**config.mk**
```make
export PLATFORM = asap7
export DESIGN_NAME = control_sequencer
export DESIGN_NICKNAME = d
export VERILOG_FILES = /design/src/rtl/cpu_pkg.sv /design/src/rtl/reg_select_decode.sv /design/src/rtl/control_sequencer.sv
export SDC_FILE = /design/constraint.sdc
export NUM_CORES = 1
export LEC_CHECK = 0
export CAP_MARGIN = 15
export CORE_AREA = 1 1 7.2 10.4
export CORNER = BC
export DETAILED_ROUTE_END_ITERATION = 8
export DIE_AREA = 0 0 8.2 11.4
export DONT_BUFFER_PORTS = 1
export PLACE_DENSITY = 0.59
export RECOVER_POWER = 100
export SLEW_MARGIN = 20
export SYNTH_ARGS = -nofsm -noshare
export SYNTH_HDL_FRONTEND = slang
export SYNTH_SLANG_ARGS = --single-unit
```
**constraint.sdc**
```tcl
# times in ps, capacitances in fF
create_clock -name clock -period 555 [get_ports clock]
set_input_delay 55.5 -clock clock [delete_from_list [all_inputs] [get_ports clock]]
set_output_delay 55.5 -clock clock [all_outputs]
set_load 0.5 [all_outputs]
```
**src/rtl/cpu_pkg.sv**
```systemverilog
// Shared opcodes, IR field positions, sequencer states and instruction classes
// for the Phase-1 control sequencer.
package cpu_pkg;

  localparam int OP_LSB = 27;
  localparam int RA_LSB = 23;
  localparam int RB_LSB = 19;
  localparam int RC_LSB = 15;

  localparam logic [4:0] OP_ADD  = 5'h00;
  localparam logic [4:0] OP_SUB  = 5'h01;
  localparam logic [4:0] OP_AND  = 5'h02;
  localparam logic [4:0] OP_OR   = 5'h03;
  localparam logic [4:0] OP_SHR  = 5'h04;
  localparam logic [4:0] OP_SHRA = 5'h05;
  localparam logic [4:0] OP_SHL  = 5'h06;
  localparam logic [4:0] OP_ROR  = 5'h07;
  localparam logic [4:0] OP_ROL  = 5'h08;
  localparam logic [4:0] OP_MUL  = 5'h0F;
  localparam logic [4:0] OP_DIV  = 5'h10;
  localparam logic [4:0] OP_NEG  = 5'h11;
  localparam logic [4:0] OP_NOT  = 5'h12;

  typedef enum logic [3:0] {
    S_IDLE, S_T0, S_T1, S_T2, S_T3, S_T4, S_T5, S_T6, S_HALT
  } state_t;

  typedef enum logic [1:0] {C_ALU, C_MULDIV, C_UNARY, C_ILL} iclass_t;

  function automatic iclass_t op_class(input logic [4:0] op);
    if (op <= OP_ROL)                  return C_ALU;
    if (op == OP_MUL || op == OP_DIV)  return C_MULDIV;
    if (op == OP_NEG || op == OP_NOT)  return C_UNARY;
    return C_ILL;
  endfunction

endpackage

```
**src/rtl/reg_select_decode.sv**
```systemverilog
// One-hot register select decoder with enable; output is all-zero when disabled.
module reg_select_decode #(
  parameter int REGW  = 4,
  parameter int NREGS = 16
) (
  input  logic [REGW-1:0]  sel,
  input  logic             en,
  output logic [NREGS-1:0] onehot
);

  assign onehot = en ? (NREGS'(1) << sel) : '0;

endmodule

```
**src/rtl/control_sequencer.sv**
```systemverilog
// Hardwired multi-cycle control unit: fetch T0-T2, decode and execute T3-T6.
// Strobes are a combinational decode of the state register and the IR.
module control_sequencer
  import cpu_pkg::*;
#(
  parameter int OPW   = 5,
  parameter int REGW  = 4,
  parameter int NREGS = 16
) (
  input  logic             clock,
  input  logic             clear,
  input  logic             run,
  input  logic [31:0]      ir,
  output logic [NREGS-1:0] reg_in,
  output logic [NREGS-1:0] reg_out,
  output logic             pc_out,
  output logic             pc_in,
  output logic             inc_pc,
  output logic             mar_in,
  output logic             read,
  output logic             mdr_in,
  output logic             mdr_out,
  output logic             ir_in,
  output logic             y_in,
  output logic             z_in,
  output logic             zlow_out,
  output logic             zhigh_out,
  output logic             lo_in,
  output logic             hi_in,
  output logic [OPW-1:0]   alu_control,
  output logic             busy,
  output logic             instr_done,
  output logic             illegal
);

  state_t          state;
  logic [OPW-1:0]  opcode;
  iclass_t         cls;
  logic            is_last;
  logic            ra_in_en, ra_out_en, rb_out_en, rc_out_en;

  logic [2:0][REGW-1:0]  fld;
  logic [2:0]            dec_en;
  logic [2:0][NREGS-1:0] dec_oh;
  logic                  unused_ir;

  assign opcode    = ir[OP_LSB +: OPW];
  assign cls       = op_class(opcode);
  assign unused_ir = ^ir[RC_LSB-1:0];

  assign is_last = (state == S_T4 && cls == C_UNARY) ||
                   (state == S_T5 && cls == C_ALU)   ||
                   (state == S_T6);

  always_ff @(posedge clock or negedge clear) begin
    if (!clear) begin
      state   <= S_IDLE;
      illegal <= 1'b0;
    end else if (is_last) begin
      state <= run ? S_T0 : S_IDLE;
    end else begin
      case (state)
        S_IDLE: if (run) state <= S_T0;
        S_T0:   state <= S_T1;
        S_T1:   state <= S_T2;
        S_T2:   state <= S_T3;
        S_T3: begin
          if (cls == C_ILL) begin
            state   <= S_HALT;
            illegal <= 1'b1;
          end else begin
            state <= S_T4;
          end
        end
        S_T4:   state <= S_T5;
        S_T5:   state <= S_T6;
        S_HALT: state <= S_HALT;
        default: state <= S_IDLE;
      endcase
    end
  end

  always_comb begin
    pc_out = 1'b0; pc_in = 1'b0; inc_pc = 1'b0; mar_in = 1'b0;
    read = 1'b0; mdr_in = 1'b0; mdr_out = 1'b0; ir_in = 1'b0;
    y_in = 1'b0; z_in = 1'b0; zlow_out = 1'b0; zhigh_out = 1'b0;
    lo_in = 1'b0; hi_in = 1'b0; instr_done = 1'b0;
    alu_control = '0;
    ra_in_en = 1'b0; ra_out_en = 1'b0; rb_out_en = 1'b0; rc_out_en = 1'b0;
    case (state)
      S_T0: begin
        pc_out = 1'b1; mar_in = 1'b1; inc_pc = 1'b1; z_in = 1'b1;
        alu_control = OP_ADD;
      end
      S_T1: begin
        zlow_out = 1'b1; pc_in = 1'b1; read = 1'b1; mdr_in = 1'b1;
      end
      S_T2: begin
        mdr_out = 1'b1; ir_in = 1'b1;
      end
      S_T3: begin
        case (cls)
          C_ALU:    begin rb_out_en = 1'b1; y_in = 1'b1; end
          C_MULDIV: begin ra_out_en = 1'b1; y_in = 1'b1; end
          C_UNARY:  begin rb_out_en = 1'b1; alu_control = opcode; z_in = 1'b1; end
          default:  ;
        endcase
      end
      S_T4: begin
        case (cls)
          C_ALU:    begin rc_out_en = 1'b1; alu_control = opcode; z_in = 1'b1; end
          C_MULDIV: begin rb_out_en = 1'b1; alu_control = opcode; z_in = 1'b1; end
          C_UNARY:  begin zlow_out = 1'b1; ra_in_en = 1'b1; instr_done = 1'b1; end
          default:  ;
        endcase
      end
      S_T5: begin
        case (cls)
          C_ALU:    begin zlow_out = 1'b1; ra_in_en = 1'b1; instr_done = 1'b1; end
          C_MULDIV: begin zlow_out = 1'b1; lo_in = 1'b1; end
          default:  ;
        endcase
      end
      S_T6: begin
        zhigh_out = 1'b1; hi_in = 1'b1; instr_done = 1'b1;
      end
      default: ;
    endcase
  end

  assign busy = (state != S_IDLE) && (state != S_HALT);

  // Ra serves as a read port (mul/div) and the write port, never in the same state.
  assign fld[0]    = ir[RA_LSB +: REGW];
  assign fld[1]    = ir[RB_LSB +: REGW];
  assign fld[2]    = ir[RC_LSB +: REGW];
  assign dec_en[0] = ra_in_en | ra_out_en;
  assign dec_en[1] = rb_out_en;
  assign dec_en[2] = rc_out_en;

  for (genvar g = 0; g < 3; g++) begin : g_dec
    reg_select_decode #(.REGW(REGW), .NREGS(NREGS)) u_dec (
      .sel    (fld[g]),
      .en     (dec_en[g]),
      .onehot (dec_oh[g])
    );
  end

  assign reg_in  = ra_in_en ? dec_oh[0] : '0;
  assign reg_out = (ra_out_en ? dec_oh[0] : '0) | dec_oh[1] | dec_oh[2];

endmodule

```
==> results.cfg <==
[status]
outcome = complete, no violations

[placed_design]
pre_cts_ws_ps = 292
dpl_cell_area_um2 = 19.3
io_buffers = 0
dp_hpwl_um = 415
place_congestion = 0.565

[sta]
tightest_slew_ps = 99.7
fin_hold_ws_ps = 9.93
slew-limit-headroom_pct = 68.8
fin_ws_ps = 256
maxSlewViolCount = 0
hold_viol = 0
setup_tns_ps = 0
rsz0062_at_grt = false
finalCritPeriodShare_pct = 53.8
finalCriticalPeriod_ps = 299
setup_viol = 0
skew_ps = 1.03
fmax_ghz = 3.35

[cts]
clock_path_buffers = 2
cts_buffers = 3
cts-root-buf = BUFx2
cts_setup_buffers = 0
cts_hold_buffers = 0
clkTransAtPathRegs_ps = 9
h-tree-depth = 1
cts_resized = 0
clock-sinks = 5
cts_tree = built
clk_latency_ps = 27

[detailed_routing]
firstDrtPassIters = 3
viasPerCell = 7.01
drc_errors = 0
wl_m3_um = 247
wl_m2_um = 154
wl_um = 494
drt_iter0_markers = 16
wl_per_cell_um = 2.02
antenna_left = 0
vias = 1710
m4_length_um = 62

[cells_and_area]
drive_above_1_share_pct = 29.0
area_growth_pct = 1.82
final_common_cell = AND3x1
final_nets = 212
final_cell_mix = AND3x1 (37), AND2x2 (22), INVx1 (15), AO21x1 (13), AND4x1 (12)
post-route-cell-area_um2 = 19.6
fillers = 317
n_antenna_cell = 0
final_util_pct = 34.7
seqCellArea_um2 = 1.90
multi_input_area_um2 = 14.5

[die]
coreArea_um2 = 56.5
ios = 89
start_util_pct = 34.1
die_area_um2 = 93.5
die_h_um = 11.4
dieWidth_um = 8.20
rows = 34

[synth]
yosysTopAreaCellShare_pct = 16.8
ys_seq_area_share_pct = 9.85
ys_ff_latch = 5
yosys_warnings = 1
ys_types = 32
netlist_area_um2 = 19.2
synth_area_leaders = AND3x1 (17%), AND2x2 (10%), DFFASRHQNx1 (9.8%), BUFx6f (6.1%), AO21x1 (5.9%)
yosysTopAreaCell = AND3x1
syn-instance-count = 188
syn_avg_cell_area_um2 = 0.102

[setup_path]
cp.required_ps = 500
worstReg2RegStart = state[0]$_DFFE_PN0P_
startpoint_type = flip-flop
endpoint_kind = output pin
startpoint = state[0]$_DFFE_PN0P_
worstSetupPathType = reg2out
cp_max_fo = 19
arrival_ps = 243

[worst_hold_path]
hold_class = in2async

[pwr]
vdd_drop_max_mv = 0.911
power_density_nw_per_um2 = 6730
p_leak_nw = 12.4

[global_routing]
overflow = 0
grt_pass1_wl_um = 739
grt_max_degree = 20
grt_pass1_vias = 1522
grt_util_all_layers_pct = 6.00

[job]
maxCapViolations = 0
-- state kept, by name (all words and copies together), names as in the netlist --
register / flops
state: 4
illegal: 1
-- layout make-up --
cell class,instances,area share (%)
sequential,5,9.67
multi-input combinational,146,73.8
tap,68,10.1
inverter,16,3.79
tie,5,1.12
clock buffer,4,1.49
-- path summary, 6_finish.rpt --
check / cells after the start / slack (ps) / end
worst min register to register: 2 / 49 / illegal$_DFFE_PN0P_
max in group asynchronous: 0 / 534 / state[3]$_DFFE_PN0P_
worst max-delay path: 4 / 256 / instr_done
worst max register to register: 5 / 307 / state[0]$_DFFE_PN0P_
min in group clock: 3 / 39 / state[0]$_DFFE_PN0P_
worst min-delay path: 0 / 10 / state[1]$_DFFE_PN0P_
-- Yosys cell counts --
library cell  number
XOR2x1             1
INVx1             14
AOI21x1            3
AND3x2             1
OR2x2              4
AO32x1             8
AO22x1             1
NOR2x1            10
INVx2              1
AO222x2            3
NAND2x1            1
OR3x1             10
AND4x1            11
OA211x2            5
BUFx2             10
AO21x1            13
OAI21x1            1
AND4x2             1
AO221x2            2
AND5x1             1
XNOR2x2            2
NAND3x1            1
TIEHIx1            1
DFFASRHQNx1        5
AND3x1            37
AND2x2            22
BUFx6f             8
NAND2x2            1
INVx4              1
OA21x2             6
NOR3x1             1
BUFx3              2
-- power breakdown --
part           internal, mW  switching (mW)
Sequential           0.0221          0.0136
Combinational        0.0398          0.0410
Clock               0.00944         0.00584
Total                0.0714          0.0605
-- per-layer routing --
layer / vias to the layer above / track usage (%) / part of all wire (%)
M3: 140 / 13.0 / 50
M6: 0 / 0 / 0
M7: - / 0 / 0
M5: 0 / 2.78 / 6.1
M4: 38 / 2.48 / 13
M2: 882 / 10.9 / 31
M1: 650 / - / -
-- critical path: stages, from the launching register on --
cell	delay, ps
DFFASRHQNx1	64
INVx1	25
AND4x1	34
AO32x1	57
OR2x2	33
-- per-stage QoR --
| stage | std cells | power, mW |
|---|---|---|
| finish | 244 | 0.132 |
| CTS | 244 | 0.133 |
| global route | 244 | 0.138 |
| global placement | 240 | 0.118 |
| floorplan | 192 | 0.133 |
| detailed placement | 240 | 0.118 |
-- kinds of logic after synthesis --
logic type,after synthesis,synth area share (%)
flip-flops,5,9.85
other,1,0.227
AND/OR/NAND/NOR,101,48.2
buffers and inverters,36,14.7
AO/OA/AOI/OAI,42,24.5
XOR/XNOR,3,2.58
(Power assumes the default switching activity.)
